This design was run with modified .lib files in place of the original ASAP7 PDK's. Gate delays, capacitances and power were changed (see the excerpt below), so these are not the results of the original ASAP7. The PDK's .lef, .gds and wire RC files are unchanged.

==> src/rtl/nd_stream_arbiter_pkg.sv <==
// Shared definitions for the nd-stream arbiter: source-index width, reset
// value of the round-robin pointer and the pop-select helper.
package nd_stream_arbiter_pkg;

  localparam int SRC_W = 1;
  // Reset to 1 so that source 0 wins the first tie.
  localparam logic [SRC_W-1:0] LAST_RST = 1'b1;

  typedef enum logic [1:0] {
    SEL_NONE = 2'd0,
    SEL_0    = 2'd1,
    SEL_1    = 2'd2
  } sel_e;

  // Round-robin choice from registered FIFO occupancy and the previous winner.
  function automatic sel_e pick_source(input logic has0, input logic has1,
                                       input logic [SRC_W-1:0] last);
    sel_e sel;
    sel = SEL_NONE;
    if (has0 && has1) begin
      sel = (last == 1'b1) ? SEL_0 : SEL_1;
    end else if (has0) begin
      sel = SEL_0;
    end else if (has1) begin
      sel = SEL_1;
    end
    return sel;
  endfunction

endpackage

==> src/rtl/nd_fifo.sv <==
// Small synchronous FIFO for nd streams: head entry readable combinationally,
// a write into a full FIFO is accepted when the same cycle also pops it.
module nd_fifo #(
  parameter int WIDTH = 33,
  parameter int DEPTH = 8
) (
  input  logic             clk,
  input  logic             rst,
  input  logic             wr_en,
  input  logic [WIDTH-1:0] wr_data,
  input  logic             rd_en,
  output logic [WIDTH-1:0] rd_data,
  output logic             empty,
  output logic             full
);

  localparam int AW = $clog2(DEPTH);

  logic [WIDTH-1:0] mem [DEPTH];
  logic [AW-1:0]    wptr;
  logic [AW-1:0]    rptr;
  logic [AW:0]      count;
  logic             do_rd;
  logic             do_wr;

  assign empty   = (count == '0);
  assign full    = (count == (AW+1)'(DEPTH));
  assign do_rd   = rd_en && !empty;
  assign do_wr   = wr_en && (!full || do_rd);
  assign rd_data = mem[rptr];

  // When full, wptr == rptr: the head is read this cycle before the slot is
  // overwritten by the non-blocking write, so push+pop at full is safe.
  always_ff @(posedge clk) begin
    if (!rst && do_wr) begin
      mem[wptr] <= wr_data;
    end
  end

  always_ff @(posedge clk) begin
    if (rst) begin
      wptr  <= '0;
      rptr  <= '0;
      count <= '0;
    end else begin
      if (do_wr) wptr <= wptr + AW'(1);
      if (do_rd) rptr <= rptr + AW'(1);
      case ({do_wr, do_rd})
        2'b10:   count <= count + (AW+1)'(1);
        2'b01:   count <= count - (AW+1)'(1);
        default: count <= count;
      endcase
    end
  end

endmodule

==> src/rtl/nd_stream_arbiter.sv <==
// Two-source round-robin arbiter merging nd streams into one tagged nd stream;
// each source is buffered in its own FIFO and overflow sets a sticky error.
//
// nd semantics: a word is transferred in every cycle its nd strobe is high;
// there is no ready/backpressure in either direction, so the consumer must
// accept every out_nd word and a producer word that finds its FIFO full
// (and not popped that cycle) is dropped.
module nd_stream_arbiter
  import nd_stream_arbiter_pkg::*;
#(
  parameter int WIDTH  = 32,
  parameter int MWIDTH = 1,
  parameter int DEPTH  = 8
) (
  input  logic              clk,
  input  logic              rst,
  input  logic [WIDTH-1:0]  in0_data,
  input  logic              in0_nd,
  input  logic [MWIDTH-1:0] in0_m,
  input  logic [WIDTH-1:0]  in1_data,
  input  logic              in1_nd,
  input  logic [MWIDTH-1:0] in1_m,
  output logic [WIDTH-1:0]  out_data,
  output logic              out_nd,
  output logic [MWIDTH-1:0] out_m,
  output logic              out_src,
  output logic              error
);

  localparam int FW = WIDTH + MWIDTH;

  logic [FW-1:0]    head0;
  logic [FW-1:0]    head1;
  logic             empty0;
  logic             empty1;
  logic             full0;
  logic             full1;
  logic             pop0;
  logic             pop1;
  logic             drop0;
  logic             drop1;
  logic [SRC_W-1:0] last;
  sel_e             sel;

  nd_fifo #(.WIDTH(FW), .DEPTH(DEPTH)) u_fifo0 (
    .clk     (clk),
    .rst     (rst),
    .wr_en   (in0_nd),
    .wr_data ({in0_m, in0_data}),
    .rd_en   (pop0),
    .rd_data (head0),
    .empty   (empty0),
    .full    (full0)
  );

  nd_fifo #(.WIDTH(FW), .DEPTH(DEPTH)) u_fifo1 (
    .clk     (clk),
    .rst     (rst),
    .wr_en   (in1_nd),
    .wr_data ({in1_m, in1_data}),
    .rd_en   (pop1),
    .rd_data (head1),
    .empty   (empty1),
    .full    (full1)
  );

  always_comb begin
    sel  = pick_source(!empty0, !empty1, last);
    pop0 = (sel == SEL_0);
    pop1 = (sel == SEL_1);
  end

  // Mirrors the FIFO acceptance rule: full and not popped means dropped.
  assign drop0 = in0_nd && full0 && !pop0;
  assign drop1 = in1_nd && full1 && !pop1;

  always_ff @(posedge clk) begin
    if (rst) begin
      last     <= LAST_RST;
      out_data <= '0;
      out_m    <= '0;
      out_src  <= 1'b0;
      out_nd   <= 1'b0;
      error    <= 1'b0;
    end else begin
      out_nd <= pop0 || pop1;
      if (pop0) begin
        out_data <= head0[WIDTH-1:0];
        out_m    <= head0[FW-1:WIDTH];
        out_src  <= 1'b0;
        last     <= 1'b0;
      end else if (pop1) begin
        out_data <= head1[WIDTH-1:0];
        out_m    <= head1[FW-1:WIDTH];
        out_src  <= 1'b1;
        last     <= 1'b1;
      end
      if (drop0 || drop1) error <= 1'b1;
    end
  end

endmodule

==> config.mk <==
export PLATFORM = asap7
export DESIGN_NAME = nd_stream_arbiter
export DESIGN_NICKNAME = d
export VERILOG_FILES = /design/src/rtl/nd_stream_arbiter_pkg.sv /design/src/rtl/nd_fifo.sv /design/src/rtl/nd_stream_arbiter.sv
export SDC_FILE = /design/constraint.sdc
export NUM_CORES = 1
export LEC_CHECK = 0
export BUFFER_PORTS_ARGS = -buffer_cell BUFx2_ASAP7_75t_R
export CAP_MARGIN = 20
export CORE_MARGIN = 1.5
export CORE_UTILIZATION = 50
export CORNER = TC
export CTS_CLUSTER_SIZE = 10
export DETAILED_ROUTE_END_ITERATION = 16
export PLACE_DENSITY_LB_ADDON = 0.25
export SLEW_MARGIN = 10
export SYNTH_ARGS = -nofsm -noshare
export SYNTH_HDL_FRONTEND = slang
export SYNTH_SLANG_ARGS = --single-unit
export TC_NLDM_LIB_FILES = /design/modified/asap7sc7p5t_AO_RVT_TT_nldm_211120.lib /design/modified/asap7sc7p5t_INVBUF_RVT_TT_nldm_220122.lib /design/modified/asap7sc7p5t_OA_RVT_TT_nldm_211120.lib /design/modified/asap7sc7p5t_SIMPLE_RVT_TT_nldm_211120.lib /design/modified/asap7sc7p5t_SEQ_RVT_TT_nldm_220123.lib
==> constraint.sdc <==
# times in ps, capacitances in fF
create_clock -name clk -period 520 [get_ports clk]
set_input_delay 78 -clock clk [delete_from_list [all_inputs] [get_ports clk]]
set_output_delay 78 -clock clk [all_outputs]
set_load 2 [all_outputs]
==> asap7_excerpts/config.mk <==
# Some lines of asap7/config.mk
# A value set with ?= is a default, which the design's own settings replace.
export DONT_USE_CELLS          = *x1p*_ASAP7* *xp*_ASAP7*
export DONT_USE_CELLS          += SDF* ICG*
export IO_PLACER_H             ?= M4
export IO_PLACER_V             ?= M5
export MIN_ROUTING_LAYER       ?= M2
export MIN_CLK_ROUTING_LAYER   ?= M4
export MAX_ROUTING_LAYER       ?= M7
==> asap7_excerpts/tech.lef <==
# Some lines of asap7/lef/asap7_tech_1x_201209.lef
LAYER M2
  TYPE ROUTING ;
  DIRECTION HORIZONTAL ;
  WIDTH 0.018 ;
  PITCH 0.045 0.036 ;
END M2
LAYER M3
  TYPE ROUTING ;
  DIRECTION VERTICAL ;
  PITCH 0.036 ;
  WIDTH 0.018 ;
END M3
LAYER M4
  TYPE ROUTING ;
  DIRECTION HORIZONTAL ;
  PITCH 0.048 ;
  WIDTH 0.024 ;
END M4
LAYER M5
  TYPE ROUTING ;
  DIRECTION VERTICAL ;
  PITCH 0.048 ;
  WIDTH 0.024 ;
END M5
LAYER M6
  TYPE ROUTING ;
  DIRECTION HORIZONTAL ;
  PITCH 0.064 ;
  WIDTH 0.032 ;
END M6
LAYER M7
  TYPE ROUTING ;
  DIRECTION VERTICAL ;
  PITCH 0.064 ;
  WIDTH 0.032 ;
  TYPE ROUTING ;
  DIRECTION VERTICAL ;
END M7
# Some lines of asap7/lef/asap7sc7p5t_28_R_1x_220121a.lef
SITE asap7sc7p5t
  CLASS CORE ;
  SIZE 0.054 BY 0.270 ;
END asap7sc7p5t
==> asap7_excerpts/setRC.tcl <==
# Some lines of asap7/setRC.tcl
# Resistance in kohm and capacitance in fF, per um of wire. Final timing uses extracted values instead.
set_layer_rc -layer M2 -resistance 4.62311E-02 -capacitance 1.84542E-01
set_layer_rc -layer M3 -resistance 3.63251E-02 -capacitance 1.53955E-01
set_layer_rc -layer M4 -resistance 2.03083E-02 -capacitance 1.89434E-01
set_layer_rc -layer M5 -resistance 1.93005E-02 -capacitance 1.71593E-01
set_layer_rc -layer M6 -resistance 1.18619E-02 -capacitance 1.76146E-01
set_layer_rc -layer M7 -resistance 1.25311E-02 -capacitance 1.47030E-01
set_wire_rc -signal -resistance 3.23151E-02 -capacitance 1.73323E-01
set_wire_rc -clock -resistance 5.13971E-02 -capacitance 1.44549E-01
==> asap7_excerpts/modified/cells.lib <==
/* modified .lib: these are not the original PDK's values */
/* Excerpt of the modified library that the flow read. It holds, for a selection of cell families,
   the type with the most instances after synthesis of the first run. Some cells of the worst setup
   path after layout of the first run are included. Some of that path's arcs have their delay table,
   with only the index points near the path's slews and loads. Of an arc's conditions, only those
   that set its delay on the path are kept. The other tables are samples, cut to their first index
   points. Units and nominal conditions, the same in each file, are given once. Other cells,
   attributes and tables are omitted. */
/* /design/modified/asap7sc7p5t_AO_RVT_TT_nldm_211120.lib (modified) */
library (asap7sc7p5t_AO_RVT_TT_nldm_211120) {
  delay_model : table_lookup;
  capacitive_load_unit (1,ff);
  leakage_power_unit : "1pW";
  time_unit : "1ps";
  voltage_unit : "1V";
  nom_voltage : 0.7;
  lu_table_template (delay_template_7x7_x1) {
    variable_1 : input_net_transition;
    variable_2 : total_output_net_capacitance;
  }
  power_lut_template (power_template_7x7_x1) {
    variable_1 : input_transition_time;
    variable_2 : total_output_net_capacitance;
  }
  cell (AO21x1_ASAP7_75t_R) {
    area : 0.08748;
    leakage_power () {
      value : 163.8;
    }
    pin (Y) {
      direction : output;
      function : "(A1 * A2) + (B)";
      timing () {
        related_pin : "A2";
        timing_sense : positive_unate;
        timing_type : combinational;
        cell_rise (delay_template_7x7_x1) {
          index_1 ("10, 20, 40");
          index_2 ("1.44, 2.88");
          values ( \
            "35.2468, 45.0376", \
            "39.9443, 49.7773", \
            "46.6234, 56.708" \
          );
        }
      }
      internal_power () {
        related_pin : "B";
        when : "(!A1 * !A2)";
        rise_power (power_template_7x7_x1) {
          index_1 ("5, 10");
          index_2 ("0.72, 1.44, 2.88");
          values ( \
            "0.0990506, 0.103023, 0.106276", \
            "0.0949738, 0.0987223, 0.102094" \
          );
        }
      }
    }
    pin (A1) {
      direction : input;
      capacitance : 0.711712;
      rise_capacitance : 0.711712;
      fall_capacitance : 0.700773;
    }
    pin (A2) {
      direction : input;
      capacitance : 0.729626;
      rise_capacitance : 0.729626;
      fall_capacitance : 0.729101;
    }
    pin (B) {
      direction : input;
      capacitance : 0.730543;
      rise_capacitance : 0.722573;
      fall_capacitance : 0.730543;
    }
  }
}
/* /design/modified/asap7sc7p5t_INVBUF_RVT_TT_nldm_220122.lib (modified) */
library (asap7sc7p5t_INVBUF_RVT_TT_nldm_211120) {
  lu_table_template (delay_template_7x7_x1) {
    variable_1 : input_net_transition;
    variable_2 : total_output_net_capacitance;
  }
  cell (BUFx24_ASAP7_75t_R) {
    area : 0.4374;
    pin (Y) {
      direction : output;
      function : "A";
      timing () {
        related_pin : "A";
        timing_sense : positive_unate;
        timing_type : combinational;
        cell_fall (delay_template_7x7_x1) {
          index_1 ("20, 40, 80");
          index_2 ("92.16, 184.32");
          values ( \
            "51.4779, 69.5171", \
            "59.4671, 77.4446", \
            "72.4026, 90.5805" \
          );
        }
      }
    }
    pin (A) {
      direction : input;
      capacitance : 2.49128;
      rise_capacitance : 2.49077;
      fall_capacitance : 2.49128;
    }
  }
  cell (BUFx2_ASAP7_75t_R) {
    area : 0.0729;
    leakage_power () {
      value : 132.333;
    }
    pin (Y) {
      direction : output;
      function : "A";
    }
    pin (A) {
      direction : input;
      capacitance : 0.566336;
      rise_capacitance : 0.566336;
      fall_capacitance : 0.566284;
    }
  }
  cell (INVx1_ASAP7_75t_R) {
    area : 0.04374;
    leakage_power () {
      value : 34.788;
    }
    pin (Y) {
      direction : output;
      function : "!A";
      timing () {
        related_pin : "A";
        timing_sense : negative_unate;
        timing_type : combinational;
        cell_rise (delay_template_7x7_x1) {
          index_1 ("5, 10");
          index_2 ("0.72, 1.44, 2.88");
          values ( \
            "6.42365, 9.15236, 14.4852", \
            "8.0904, 10.8028, 16.101" \
          );
        }
      }
    }
    pin (A) {
      direction : input;
      capacitance : 0.787309;
      rise_capacitance : 0.787309;
      fall_capacitance : 0.786952;
    }
  }
}
/* /design/modified/asap7sc7p5t_OA_RVT_TT_nldm_211120.lib (modified) */
library (asap7sc7p5t_OA_RVT_TT_nldm_211120) {
  lu_table_template (delay_template_7x7_x1) {
    variable_1 : input_net_transition;
    variable_2 : total_output_net_capacitance;
  }
  cell (OA211x2_ASAP7_75t_R) {
    area : 0.11664;
    leakage_power () {
      value : 171.122;
    }
    pin (Y) {
      direction : output;
      function : "(A1 * B * C) + (A2 * B * C)";
      timing () {
        related_pin : "B";
        timing_sense : positive_unate;
        timing_type : combinational;
        when : "(A1 * !A2 * C)";
        cell_rise (delay_template_7x7_x1) {
          index_1 ("10, 20, 40");
          index_2 ("1.44, 2.88");
          values ( \
            "25.3436, 29.0714", \
            "27.4963, 31.2223", \
            "31.7477, 35.405" \
          );
        }
      }
    }
    pin (A1) {
      direction : input;
      capacitance : 0.468568;
      rise_capacitance : 0.463798;
      fall_capacitance : 0.468568;
    }
    pin (A2) {
      direction : input;
      capacitance : 0.496232;
      rise_capacitance : 0.495985;
      fall_capacitance : 0.496232;
    }
    pin (B) {
      direction : input;
      capacitance : 0.37806;
      rise_capacitance : 0.37806;
      fall_capacitance : 0.372047;
    }
    pin (C) {
      direction : input;
      capacitance : 0.388276;
      rise_capacitance : 0.388276;
      fall_capacitance : 0.380022;
    }
  }
}
/* /design/modified/asap7sc7p5t_SIMPLE_RVT_TT_nldm_211120.lib (modified) */
library (asap7sc7p5t_SIMPLE_RVT_TT_nldm_211120) {
  lu_table_template (delay_template_7x7_x1) {
    variable_1 : input_net_transition;
    variable_2 : total_output_net_capacitance;
  }
  power_lut_template (power_template_7x7_x1) {
    variable_1 : input_transition_time;
    variable_2 : total_output_net_capacitance;
  }
  cell (AND4x1_ASAP7_75t_R) {
    area : 0.10206;
    leakage_power () {
      value : 95.8129;
    }
    pin (Y) {
      direction : output;
      function : "(A * B * C * D)";
      timing () {
        related_pin : "A";
        timing_sense : positive_unate;
        timing_type : combinational;
        cell_rise (delay_template_7x7_x1) {
          index_1 ("5, 10");
          index_2 ("0.72, 1.44, 2.88");
          values ( \
            "31.6994, 36.6646, 45.0666", \
            "33.0581, 38.0657, 46.4058" \
          );
        }
      }
    }
    pin (A) {
      direction : input;
      capacitance : 0.576781;
      rise_capacitance : 0.575659;
      fall_capacitance : 0.576781;
    }
    pin (B) {
      direction : input;
      capacitance : 0.535945;
      rise_capacitance : 0.535945;
      fall_capacitance : 0.524934;
    }
    pin (C) {
      direction : input;
      capacitance : 0.532825;
      rise_capacitance : 0.532825;
      fall_capacitance : 0.520007;
    }
    pin (D) {
      direction : input;
      capacitance : 0.550746;
      rise_capacitance : 0.550746;
      fall_capacitance : 0.538158;
    }
  }
  cell (FAx1_ASAP7_75t_R) {
    area : 0.20412;
    leakage_power () {
      value : 301.308;
    }
    pin (CON) {
      direction : output;
      function : "(!A * !B) + (!A * !CI) + (!B * !CI)";
      timing () {
        related_pin : "A";
        timing_sense : negative_unate;
        timing_type : combinational;
        cell_rise (delay_template_7x7_x1) {
          index_1 ("5, 10, 20");
          index_2 ("0.72, 1.44, 2.88");
          values ( \
            "32.6412, 42.2164, 61.262", \
            "35.3601, 45.0267, 64.049", \
            "40.2252, 49.8797, 68.9778" \
          );
        }
      }
    }
    pin (SN) {
      direction : output;
      function : "(A * B * !CI) + (A * !B * CI) + (!A * B * CI) + (!A * !B * !CI)";
    }
    pin (A) {
      direction : input;
      capacitance : 2.44813;
      rise_capacitance : 2.44321;
      fall_capacitance : 2.44813;
    }
    pin (B) {
      direction : input;
      capacitance : 2.67559;
      rise_capacitance : 2.67445;
      fall_capacitance : 2.67559;
    }
    pin (CI) {
      direction : input;
      capacitance : 2.00258;
      rise_capacitance : 1.99968;
      fall_capacitance : 2.00258;
    }
  }
  cell (NAND2x1_ASAP7_75t_R) {
    area : 0.08748;
    leakage_power () {
      value : 62.0401;
    }
    pin (Y) {
      direction : output;
      function : "(!A) + (!B)";
      timing () {
        related_pin : "B";
        timing_sense : negative_unate;
        timing_type : combinational;
        cell_rise (delay_template_7x7_x1) {
          index_1 ("160, 320");
          index_2 ("0.72, 1.44");
          values ( \
            "54.5988, 68.935", \
            "77.4602, 96.1191" \
          );
        }
      }
    }
    pin (A) {
      direction : input;
      capacitance : 1.0694;
      rise_capacitance : 1.0694;
      fall_capacitance : 1.03029;
    }
    pin (B) {
      direction : input;
      capacitance : 1.06956;
      rise_capacitance : 1.06795;
      fall_capacitance : 1.06956;
    }
  }
  cell (NOR2x1_ASAP7_75t_R) {
    area : 0.08748;
    leakage_power () {
      value : 89.4485;
    }
    pin (Y) {
      direction : output;
      function : "(!A * !B)";
      timing () {
        related_pin : "A";
        timing_sense : negative_unate;
        timing_type : combinational;
        cell_rise (delay_template_7x7_x1) {
          index_1 ("5, 10");
          index_2 ("0.72, 1.44");
          values ( \
            "10.9205, 14.2217", \
            "12.6897, 16.017" \
          );
        }
      }
      internal_power () {
        related_pin : "B";
        rise_power (power_template_7x7_x1) {
          index_1 ("5, 10");
          index_2 ("0.72, 1.44");
          values ( \
            "0.182465, 0.186041", \
            "0.17668, 0.182182" \
          );
        }
      }
    }
    pin (A) {
      direction : input;
      capacitance : 1.17159;
      rise_capacitance : 1.12758;
      fall_capacitance : 1.17159;
    }
    pin (B) {
      direction : input;
      capacitance : 1.1901;
      rise_capacitance : 1.1901;
      fall_capacitance : 1.18721;
    }
  }
  cell (OR3x1_ASAP7_75t_R) {
    area : 0.08748;
    leakage_power () {
      value : 140.277;
    }
    pin (Y) {
      direction : output;
      function : "(A) + (B) + (C)";
      timing () {
        related_pin : "B";
        timing_sense : positive_unate;
        timing_type : combinational;
        cell_rise (delay_template_7x7_x1) {
          index_1 ("20, 40");
          index_2 ("0.72, 1.44");
          values ( \
            "17.1087, 19.9514", \
            "20.928, 23.7991" \
          );
        }
      }
    }
    pin (A) {
      direction : input;
      capacitance : 0.627;
      rise_capacitance : 0.627;
      fall_capacitance : 0.624777;
    }
    pin (B) {
      direction : input;
      capacitance : 0.586246;
      rise_capacitance : 0.574248;
      fall_capacitance : 0.586246;
    }
    pin (C) {
      direction : input;
      capacitance : 0.586549;
      rise_capacitance : 0.573431;
      fall_capacitance : 0.586549;
    }
  }
  cell (XNOR2x2_ASAP7_75t_R) {
    area : 0.16038;
    leakage_power () {
      value : 182.133;
    }
    pin (Y) {
      direction : output;
      function : "(A * B) + (!A * !B)";
      timing () {
        related_pin : "A";
        timing_sense : positive_unate;
        timing_type : combinational;
        when : "B";
        cell_rise (delay_template_7x7_x1) {
          index_1 ("5, 10");
          index_2 ("1.44, 2.88, 5.76");
          values ( \
            "35.7506, 41.784, 52.1453", \
            "37.6355, 43.6682, 54.0315" \
          );
        }
      }
    }
    pin (A) {
      direction : input;
      capacitance : 0.904569;
      rise_capacitance : 0.900605;
      fall_capacitance : 0.904569;
    }
    pin (B) {
      direction : input;
      capacitance : 0.874524;
      rise_capacitance : 0.874524;
      fall_capacitance : 0.777266;
    }
  }
}
/* /design/modified/asap7sc7p5t_SEQ_RVT_TT_nldm_220123.lib (modified) */
library (asap7sc7p5t_SEQ_RVT_TT_nldm_220123) {
  lu_table_template (delay_template_7x7) {
    variable_1 : input_net_transition;
    variable_2 : total_output_net_capacitance;
  }
  power_lut_template (passive_power_template_7x1) {
    variable_1 : input_transition_time;
  }
  cell (DFFHQNx1_ASAP7_75t_R) {
    area : 0.2916;
    leakage_power () {
      value : 300.955;
    }
    pin (QN) {
      direction : output;
      function : "IQN";
    }
    pin (CLK) {
      direction : input;
      capacitance : 0.488978;
      rise_capacitance : 0.488701;
      fall_capacitance : 0.488978;
      internal_power () {
        when : "(!D * !QN)";
        fall_power (passive_power_template_7x1) {
          index_1 ("5, 10, 20");
          values ( \
            "0.470546, 0.467732, 0.462895" \
          );
        }
      }
    }
    pin (D) {
      direction : input;
      capacitance : 0.575587;
      rise_capacitance : 0.575587;
      fall_capacitance : 0.572377;
    }
    ff (IQN,IQNN) {
      clocked_on : "CLK";
      next_state : "!D";
    }
  }
  cell (DFFHQNx3_ASAP7_75t_R) {
    area : 0.32076;
    pin (QN) {
      direction : output;
      function : "IQN";
      timing () {
        related_pin : "CLK";
        timing_sense : non_unate;
        timing_type : rising_edge;
        cell_fall (delay_template_7x7) {
          index_1 ("10, 20, 40");
          index_2 ("2.88, 5.76, 11.52, 23.04");
          values ( \
            "106.308, 117.893, 135.365, 161.258", \
            "111.201, 122.785, 140.258, 166.145", \
            "119.568, 131.15, 148.616, 174.51" \
          );
        }
      }
    }
    pin (CLK) {
      direction : input;
      capacitance : 0.48952;
      rise_capacitance : 0.48952;
      fall_capacitance : 0.489242;
    }
    pin (D) {
      direction : input;
      capacitance : 0.57544;
      rise_capacitance : 0.57544;
      fall_capacitance : 0.572653;
    }
    ff (IQN,IQNN) {
      clocked_on : "CLK";
      next_state : "!D";
    }
  }
}
(results with the modified .lib)
The excerpt's cells in the synthesized netlist of the first run
- instances and area (cell ; count ; area of all instances (µm²)):
    DFFHQNx1 ; 591 ; 172.336
    AO21x1 ; 564 ; 49.339
    NOR2x1 ; 536 ; 46.889
    INVx1 ; 324 ; 14.172
    OA211x2 ; 298 ; 34.759
    NAND2x1 ; 272 ; 23.795
    BUFx2 ; 252 ; 18.371
    OR3x1 ; 74 ; 6.474
    AND4x1 ; 19 ; 1.939
    XNOR2x2 ; 6 ; 0.962
    FAx1 ; 2 ; 0.408
    types not in the excerpt (21) ; 225 ; 25.384
    total ; 3163 ; 394.826

Cell delays on the worst setup path of the routed design of the first run
Loads are pin plus wire capacitance. Wire resistance can move a delay away from a plain table lookup.
- path type: register to register
- clock arrival at the launching flip-flop: 105.3 ps
- arc by arc (cell ; pins ; transitions ; wire delay to the input (ps) ; input slew (ps) ; output load (fF) ; arc delay (ps)):
    DFFHQNx3 ; CLK->QN ; rise->fall ; 0.0 ; 11.5 ; 7.55 ; 123.6
    BUFx24 ; A->Y ; fall->fall ; 0.9 ; 66.7 ; 132.76 ; 52.5
    NAND2x1 ; B->Y ; fall->rise ; 140.1 ; 440.6 ; 0.57 ; 90.2
    OA211x2 ; C->Y ; rise->rise ; 0.1 ; 98.0 ; 0.67 ; 34.0
    OR3x1 ; B->Y ; rise->rise ; 0.1 ; 20.8 ; 0.76 ; 17.4
    AO21x1 ; A2->Y ; rise->rise ; 0.0 ; 10.9 ; 2.17 ; 40.5
    OA211x2 ; B->Y ; rise->rise ; 0.3 ; 38.7 ; 0.66 ; 29.5
- arrival time: 634.3 ps
- data required time: 603.2 ps
- slack: -31.1 ps

(results with the modified .lib)
==> flow_summary_export.csv, run 1 <==
group,metric,value,unit
status,status,"complete, but fails checks",
status,violations,"slew limit, setup timing",
worst_setup_path,ff2ff_setup_slack,-31,ps
pwr,power.density,11300,mW/mm^2
floorplanning,num_io_pins,106,
detailed_routing,vias,24900,
pwr,ir_drop,3.73,mV
timing,relSlewSlack,-41.8,%
worst_setup_path,end_kind,"flop",
place,post-place-ws,56.5,ps
logic_synthesis,ys.warnings.count,1,
logic_synthesis,ys_seq_area_share,43.6,%
worst_setup_path,path_common_cell,"OA211x2",
logic_synthesis,synth_area,395,um^2
pwr,p_total,4.67,mW
logic_synthesis,avgSynthCellArea,0.125,um^2
timing,finalHoldViolCount,0,
detailed_routing,routedWlPerCell,2.31,um
place,gp_congestion,0.554,
floorplanning,die_w,31.1,um
logic_synthesis,ys_types,32,
place,dp_hpwl,4680,um
worst_setup_path,critPathRequiredTime,603,ps
clock_network,cts_buffers,69,
global_route,first_global_vias,22700,
timing,worstMarginPinSlew,454,ps
worst_setup_path,worstSetupStartpointType,"flop",
run,cap_violations,0,
final_layout,diodes,0,
global_route,grt_pass1_wl,11800,um
worst_hold_path,hold_path_class,"input port to flop",
global_route,grt_max_degree,145,
pwr,leakagePower,421,nW
logic_synthesis,async_flop_share,0,%
worst_setup_path,crit_fanout,144,
clock_network,insertion_delay,106,ps
floorplanning,row_count,103,
global_route,overflow,0,
timing,setup_violations,8,
logic_synthesis,synth_simple_gate_area_share,21.9,%
clock_network,hold_buffers,0,
logic_synthesis,synthTopCellsByArea,"DFFHQNx1 (44%), AO21x1 (12%), NOR2x1 (12%), OA211x2 (8.8%), NAND2x1 (6.0%)",
clock_network,root_buffer,"BUFx8",
clock_network,cts_buffer_depth,3,
logic_synthesis,synth_compound_area_share,22.9,%
logic_synthesis,synth-adder-area-share,0.103,%
timing,period_share,106,%
worst_setup_path,crit_type,"flop to flop",
timing,layout_setup_ws,-31.1,ps
timing,fmax,1.81,GHz
place,port_buffers,105,
final_layout,drive_gt1_share,20.4,%
final_layout,fin_nets,3118,
clock_network,clock_sinks,591,
timing,finClkSkew,10.2,ps
final_layout,final_cell_mix,"DFFHQNx1 (587), AO21x1 (564), NOR2x1 (536)",
place,dp.cells,3233,
clock_network,cts_resized,0,
logic_synthesis,synth_nets,3235,
detailed_routing,first_iter_violations,486,
worst_setup_path,crit_slowest_cell,"DFFHQNx3",
worst_setup_path,arrival,634,ps
detailed_routing,wl,7700,um
logic_synthesis,synth_top_area_share,43.6,%
floorplanning,die_height,31.1,um
logic_synthesis,syn_inst,3163,
timing,final-max-slew-violation-count,80,
global_route,grt_usage,9.38,%
detailed_routing,antenna_left,0,
worst_setup_path,cpPeakStageDelay,124,ps
timing,fin_crit,551,ps
worst_setup_path,crit_chain,"BUFx24 -> NAND2x1 -> OA211x2 -> OR3x1 -> AO21x1 -> OA211x2",
logic_synthesis,synth_seq_cells,591,
logic_synthesis,synth_comb_area_leader,"compound AO/OA/AOI/OAI gates",
clock_network,cts-htree-levels,3,
timing,rsz0062_at_grt,"no",
floorplanning,fp.coreArea,781,um^2
floorplanning,initial_core_util,50.6,%
clock_network,cts_tree,"built",
detailed_routing,dr.pass1.iters,4,
floorplanning,die_area,967,um^2
clock_network,post-cts-setup-buffers,0,
logic_synthesis,yosysTopAreaCell,"DFFHQNx1",
logic_synthesis,yosys_most_used_dff,"DFFHQNx1",
final_layout,final_cells,3326,
clock_network,clk_pin_slew,12,ps
final_layout,final_common_cell,"DFFHQNx1",
detailed_routing,drc_errors,0,
detailed_routing,via_per_inst,7.47,
final_layout,area_growth,4.44,%
logic_synthesis,synth-xor-area-share,0.406,%
-- path summary, 6_finish.rpt --
check,from,end,cells past startpoint
setup / recovery,flop,out_data[7],6
hold / removal,rst,u_fifo0.wptr[0],2
setup reg to reg,flop,out_data[7],6
hold reg to reg,u_fifo0.mem[2][31],u_fifo0.mem[2][31],2
-- cell usage after synthesis (3+ instances only) --
cell type,count
AND3x1,11
BUFx6f,16
OAI21x1,8
AND4x1,19
OR3x1,74
NAND2x1,272
AOI21x1,3
OA211x2,298
OR4x1,35
NOR2x1,536
BUFx3,62
XOR2x2,4
BUFx2,252
INVx1,324
OAI22x1,3
OR2x2,3
BUFx12f,10
DFFHQNx1,591
XNOR2x2,6
BUFx4f,6
AO21x1,564
AND2x2,17
OA21x2,36
-- sequential cells by signal, indices dropped and copies added (netlist names), 3 cells and up, named ones only --
register       cells
out_data          32
u_fifo0.count      4
u_fifo0.mem      264
u_fifo0.rptr       3
u_fifo0.wptr       3
u_fifo1.count      4
u_fifo1.mem      264
u_fifo1.rptr       3
u_fifo1.wptr       3
-- area by class of cell --
type | count | area [um^2]
flip-flops and latches | 591 | 172
clock inverters | 2 | 0.423
inverters | 324 | 14.2
well taps | 258 | 7.52
multi-input cells | 1902 | 179
repair buffers | 158 | 16.0
clock buffers | 91 | 22.9
fillers | 3841 | 369
-- power by group --
group	internal, mW	switching (mW)
logic	0.634	0.771
clock network	0.897	0.554
registers	1.56	0.260
total	3.09	1.59
-- layer usage --
metal  GRT usage (%)  wire length [um]
M7                 0                 0
M6                 0                 0
M5              2.52               258
M4              2.61               732
M3              18.5              3590
M2              22.2              3120
-- through the flow --
step	instance area [um^2]	hold slack [ps]	setup TNS, ps	utilization, %
floorplan	395	81.7	0	-
global placement	389	83.9	0	49.8
detailed placement	389	83.8	0	49.8
CTS	412	4.61	0	52.8
global route	412	6.66	0	52.8
finish	412	10.8	-147	52.8
-- kinds of logic (layout without fill, tap and decap cells) --
group | after synthesis | in the layout
compound gates | 917 | 917
xor+xnor | 10 | 10
fa+ha+maj | 2 | 2
buf+inv | 670 | 575
flops | 591 | 591
simple gates | 973 | 973
-- critical path, delay by kind of cell (launching register included) --
kind / cells / cell delay (ps)
flip-flops: 1 / 124
buffers and inverters: 1 / 52
AO/OA/AOI/OAI: 3 / 104
AND/OR/NAND/NOR: 2 / 108
(Power assumes the default switching activity.)
==> inputs of run 2 (changes only) <==
- ABC_AREA: default -> 1
- clock period: 520 -> 550 ps (I/O delays scaled with it)
(results with the modified .lib)
==> run 2 against run 1 <==
  * The run ends with slew limit unresolved
  * Sequential share of layout area fell by 6.1 points
  * First-iteration DRC count rose by 0.41%
  * Clock power fell by 3%
  * Setup slack improved by 76 ps
  * Wire length rose by 24%
  * Area after synthesis rose by 16%
  * Total power rose by 5.9%
  * Via count rose by 24%
  * Sequential power fell by 16%
  * Die area rose by 14%
  * Cell area rose by 17%
  * Largest cell class unchanged
==> flow_summary_export.csv, run 2 <==
group,metric,value,unit
final_layout,final_cells,3936,
pwr,ir_drop,5.91,mV
clock_network,cts_resized,0,
clock_network,cts_buffer_depth,3,
worst_setup_path,arrival,588,ps
clock_network,cts-htree-levels,3,
final_layout,reg_top3,"u_fifo0.mem: 264 flops, u_fifo1.mem: 264 flops, out_data: 32 flops",
logic_synthesis,synth_area,457,um^2
detailed_routing,antenna_left,0,
logic_synthesis,synth_comb_area_leader,"compound AO/OA/AOI/OAI gates",
clock_network,root_buffer,"BUFx8",
timing,fin_crit,505,ps
timing,period_share,91.9,%
worst_setup_path,ff2ff_setup_slack,45,ps
logic_synthesis,synth_compound_area_share,42.5,%
place,port_buffers,105,
detailed_routing,vias,30800,
place,dp_hpwl,5730,um
final_layout,multi_input_area,226,um^2
run,cap_violations,0,
floorplanning,initial_core_util,50.5,%
status,status,"complete, but fails checks",
logic_synthesis,synthTopCellsByArea,"DFFHQNx1 (38%), OAI21x1 (33%), INVx1 (7.3%), BUFx2 (3.7%), OA211x2 (3.4%)",
floorplanning,num_io_pins,106,
logic_synthesis,ys_seq_area_share,37.7,%
global_route,grt.m3_usage,21.8,%
timing,finClkSkew,11.3,ps
clock_network,cts_buffers,69,
timing,final-max-slew-violation-count,15,
timing,worstMarginPinSlew,328,ps
final_layout,regArea,172,um^2
clock_network,cts_tree,"built",
global_route,grt_max_degree,121,
global_route,grtUsagem2,24.7,%
worst_setup_path,crit_slowest_cell,"DFFHQNx1",
worst_setup_path,end_kind,"flop",
timing,setup_violations,0,
timing,setup-tns-final,0,ps
final_layout,final_common_cell,"OAI21x1",
floorplanning,die_height,33.2,um
worst_setup_path,critPathRequiredTime,632,ps
worst_hold_path,hold_path_class,"input port to flop",
global_route,top_usage_layer,"M2",
final_layout,drive_gt1_share,14.9,%
logic_synthesis,avgSynthCellArea,0.124,um^2
worst_setup_path,crit_fanout,120,
logic_synthesis,synth_commonest_cells,"OAI21x1 (1,291), INVx1 (759), DFFHQNx1 (591)",
place,dp.cells,3841,
logic_synthesis,yosys_most_used_dff,"DFFHQNx1",
logic_synthesis,ys.warnings.count,1,
detailed_routing,via_per_inst,7.82,
logic_synthesis,yosysTopAreaCell,"DFFHQNx1",
final_layout,fin_nets,3706,
place,gp_congestion,0.550,
floorplanning,die_area,0.00110,mm^2
logic_synthesis,synth_simple_gate_area_share,6.87,%
logic_synthesis,synth_nets,3751,
pwr,leakagePower,477,nW
worst_setup_path,path_common_cell,"OAI21x1",
clock_network,hold_buffers,0,
pwr,p_total,4.95,mW
logic_synthesis,ys_types,28,
timing,fmax,1.98,GHz
logic_synthesis,synth_top_area_share,37.7,%
clock_network,clk_pin_slew,13,ps
worst_setup_path,crit_type,"flop to flop",
global_route,first_global_vias,26900,
logic_synthesis,synth_seq_cells,591,
timing,finalHoldViolCount,0,
final_layout,final_util,53.3,%
floorplanning,row_count,111,
detailed_routing,first_iter_violations,488,
global_route,overflow,0,
logic_synthesis,synth-xor-area-share,0.105,%
detailed_routing,wl,9570,um
pwr,power.density,10300,mW/mm^2
logic_synthesis,syn_inst,3679,
logic_synthesis,async_flop_share,0,%
final_layout,diodes,0,
detailed_routing,dr.pass1.iters,5,
timing,rsz0062_at_grt,"no",
timing,relSlewSlack,-2.52,%
clock_network,post-cts-setup-buffers,0,
clock_network,clock_sinks,591,
final_layout,final_cell_mix,"OAI21x1 (1,291), INVx1 (754), DFFHQNx1 (587)",
floorplanning,fp.coreArea,905,um^2
detailed_routing,routedWlPerCell,2.43,um
floorplanning,die_w,33.2,um
logic_synthesis,synth-adder-area-share,0.0893,%
final_layout,area_growth,5.62,%
worst_setup_path,worstSetupStartpointType,"flop",
final_layout,fillerInstances,4700,
global_route,grt_usage,10.3,%
worst_setup_path,crit_chain,"NAND2x2 -> OAI21x1 -> OAI21x1 -> OR3x1 -> BUFx10 -> OAI21x1 -> OAI21x1",
global_route,grt_pass1_wl,14700,um
detailed_routing,drc_errors,0,
worst_setup_path,cpPeakStageDelay,110,ps
clock_network,insertion_delay,110,ps
status,violations,"slew limit",
logic_synthesis,synth.most_common_cell,"OAI21x1",
global_route,m4_usage,1.53,%
## run 2: cell types whose count changed in the layout (fill, tap and decap cells not counted), sizes merged, moves of 121 or more
cell | before | now
OAI21 | 8 | 1291
AO21 | 564 | 137
NOR2 | 536 | 119
OA211 | 298 | 134
INV | 325 | 763
NAND2 | 272 | 151
## run 2: cell type report
class,instances,share of cell area (%)
multi-input combinational,2022,46.9
sequential,591,35.7
inverter,762,6.94
clock buffer,90,4.79
timing repair buffer,188,3.66
tap,278,1.68
clock inverter,5,0.293
## run 2: critical path: cells and delay by family, from the launching register on
| kind | cells | cell delay (ps) |
|---|---|---|
| simple gates | 2 | 97 |
| buf+inv | 1 | 62 |
| flops | 1 | 110 |
| compound gates | 4 | 110 |
## run 2: cell families (layout without fill, tap and decap cells)
kind of cell / count (synthesis) / after routing
simple gates: 354 / 354
buf+inv: 1066 / 1045
flops: 591 / 591
fa+ha+maj: 2 / 2
xor+xnor: 3 / 3
compound gates: 1663 / 1663
## run 2: metal layers
layer / up-vias / wire, um
M1: 11800 / -
M3: 1412 / 4860
M4: 170 / 751
M6: 0 / 0
M7: - / 0
M2: 17400 / 3790
M5: 0 / 168
## run 2: worst paths after layout
check                      from                 end  depth (start not counted)
max reg2reg    u_fifo1.count[0]  u_fifo0.mem[2][22]                          7
min reg2reg  u_fifo0.mem[5][30]  u_fifo0.mem[5][30]                          3
max            u_fifo1.count[0]  u_fifo0.mem[2][22]                          7
min                 in0_data[5]   u_fifo0.mem[6][5]                          3
## run 2: per-stage QoR
| step | setup WS, ps | area (um^2) | hold WS [ps] |
|---|---|---|---|
| final | 44.6 | 483 | 15.2 |
| after detailed placement | 74.9 | 458 | 77.1 |
| after floorplan | 73.4 | 457 | 75.9 |
| after CTS | 75.1 | 483 | 9.80 |
| after global routing | 57.1 | 483 | 11.3 |
| after global placement | 75.0 | 458 | 76.6 |
## run 2: report_power, final
group          leakage, nW  internal, mW  switching [mW]
clock                 35.1         0.860           0.554
combinational          268         0.617            1.38
sequential             174          1.40           0.134
==> inputs of run 3 (changes only) <==
==> constraint.sdc (replaced) <==
# times in ps, capacitances in fF
create_clock -name clk -period 550 [get_ports clk]
set_input_delay 55 -clock clk [delete_from_list [all_inputs] [get_ports clk]]
set_output_delay 55 -clock clk [all_outputs]
set_load 2 [all_outputs]
(results with the modified .lib)
==> run 3 against run 2 <==
  * The run now ends clean
  * Count of clock-buffer cells in the layout up 1
  * Critical path type unchanged
  * Combinational power hardly changed
  * Register-to-register slack improved by 19 ps
  * Non-clock buffer count grew 69
  * Sequential share of layout area fell by 0.32 points
  * Global-route usage increased by 0.10 points
  * Maximum frequency up 4.0%
  * First-iteration DRC count increased by 8.0%
  * Hold slack got worse by 5.4 ps
  * Setup slack improved by 19 ps
  * Critical endpoint is now u_fifo0.mem[6][22]
==> flow_summary_export.csv, run 3 (synthesis results as in run 2) <==
group,metric,value,unit
status,status,"completed",
floorplanning,num_io_pins,106,
detailed_routing,dr.pass1.iters,4,
timing,relSlewSlack,11.3,%
worst_setup_path,arrival,566,ps
pwr,p_int,2.90,mW
final_layout,fin_nets,3775,
detailed_routing,wl_m2,3830,um
worst_hold_path,hold_path_class,"input port to flop",
worst_setup_path,crit_fanout,120,
floorplanning,row_count,111,
global_route,overflow,0,
detailed_routing,antenna_left,0,
detailed_routing,drc_errors,0,
clock_network,cts_buffers,69,
pwr,power_frac_comb,40.8,%
pwr,pwr-share-clk,28.4,%
final_layout,multi_input_area,226,um^2
place,gp_congestion,0.549,
timing,holdWs,9.82,ps
final_layout,area_growth,6.57,%
floorplanning,fp.coreArea,905,um^2
global_route,grt_pass1_wl,14900,um
floorplanning,die_w,33.2,um
timing,fmax,2.06,GHz
final_layout,reg_top3,"u_fifo0.mem: 264 flops, u_fifo1.mem: 264 flops, out_data: 32 flops",
detailed_routing,m3_length,4890,um
floorplanning,die_height,33.2,um
timing,finClkSkew,10.8,ps
pwr,power_frac_seq,30.9,%
detailed_routing,wl,9640,um
floorplanning,initial_core_util,50.5,%
worst_setup_path,worstSetupStartpointType,"flop",
pwr,p_switching,2.07,mW
timing,worstMarginPinSlew,284,ps
pwr,ir_drop,6.58,mV
detailed_routing,routedWlPerCell,2.41,um
timing,period_share,88.4,%
worst_setup_path,end_kind,"flop",
timing,rsz0062_at_grt,"no",
detailed_routing,first_iter_violations,527,
floorplanning,die_area,0.00110,mm^2
global_route,grt_max_degree,121,
clock_network,post-cts-setup-buffers,0,
pwr,p_total,4.96,mW
clock_network,cts-htree-levels,3,
final_layout,drive_gt1_share,16.4,%
detailed_routing,wl_m4,755,um
timing,fin_crit,486,ps
timing,setup-tns-final,0,ps
clock_network,clock_sinks,591,
place,dp_hpwl,5720,um
detailed_routing,vias,30800,
final_layout,fillerInstances,4706,
clock_network,insertion_delay,108,ps
final_layout,diodes,0,
clock_network,cts_tree,"built",
run,cap_violations,0,
global_route,first_global_vias,27200,
clock_network,clk_pin_slew,13,ps
worst_setup_path,crit_type,"flop to flop",
final_layout,regArea,172,um^2
timing,final-max-slew-violation-count,0,
timing,finalHoldViolCount,0,
pwr,power.density,10200,mW/mm^2
detailed_routing,via_per_inst,7.69,
place,port_buffers,105,
final_layout,final_cell_mix,"OAI21x1 (1,291), INVx1 (754), DFFHQNx1 (587)",
pwr,leakagePower,482,nW
global_route,grt_usage,10.4,%
clock_network,cts_buffer_depth,3,
clock_network,cts_resized,0,
final_layout,final_common_cell,"OAI21x1",
timing,setup_violations,0,
worst_setup_path,critPathRequiredTime,629,ps
clock_network,root_buffer,"BUFx8",
pwr,swShare,41.6,%
run 3: cell count changes in the layout (fill, tap and decap cells not counted), sizes merged:
cell	previous run	this run
CKINVDC	4	0
BUF	278	348
run 3: power groups by stage:
stage / clock network (mW) / registers [mW] / logic [mW]
5_1_grt: 1.46 / 1.54 / 2.14
3_3_place_gp: 0 / 1.56 / 1.99
3_5_place_dp: 0 / 1.56 / 2.00
2_1_floorplan: 0 / 1.54 / 1.75
4_1_cts: 1.42 / 1.53 / 2.01
6_report: 1.41 / 1.53 / 2.02
run 3: worst max-delay path: stages, from the launching register on:
cell and delay, ps:
DFFHQNx1 110, NAND2x2 62, OAI21x1 30, OAI21x1 37
OR3x1 35, BUFx10 58, OAI21x1 29, OAI21x1 12
run 3: through the flow:
step                util [%]  cell area [um^2]  setup WS (ps)  cells
floorplan                  -               457           73.4   3679
global placement        50.6               458           77.6   3841
detailed placement      50.6               458           73.3   3841
CTS                     53.8               486           74.6   4001
global route            53.8               487           57.5   4002
finish                  53.8               487           63.8   4002
run 3: worst paths after layout:
path                             end  slack, ps  cells past startpoint               start
hold reg to reg   u_fifo0.mem[7][30]         77                      3  u_fifo0.mem[7][30]
setup reg to reg  u_fifo0.mem[6][22]         64                      7    u_fifo1.count[0]
hold / removal     u_fifo0.mem[4][5]         10                      4         in0_data[5]
setup / recovery  u_fifo0.mem[6][22]         64                      7    u_fifo1.count[0]
run 3: final cells by class:
cell class	instances	area share, %
Clock buffer	91	4.81
Clock inverter	1	0.0210
Inverter	762	6.88
Multi-Input combinational cell	2022	46.5
Sequential cell	591	35.4
Tap cell	278	1.66
Timing Repair Buffer	257	4.72
run 3: routing by layer:
layer	part of all wire, %	vias to the layer above	track usage (%)
M6	0	0	0
M7	0	-	0
M4	7.8	174	1.75
M1	-	12000	-
M2	40	17300	24.7
M3	51	1301	22.1
M5	1.7	0	1.61
run 3: repair_timing:
action,4_1_cts,5_1_grt
hold endpoints to repair,534,0
hold buffers,68,0
setup endpoints to repair,0,0
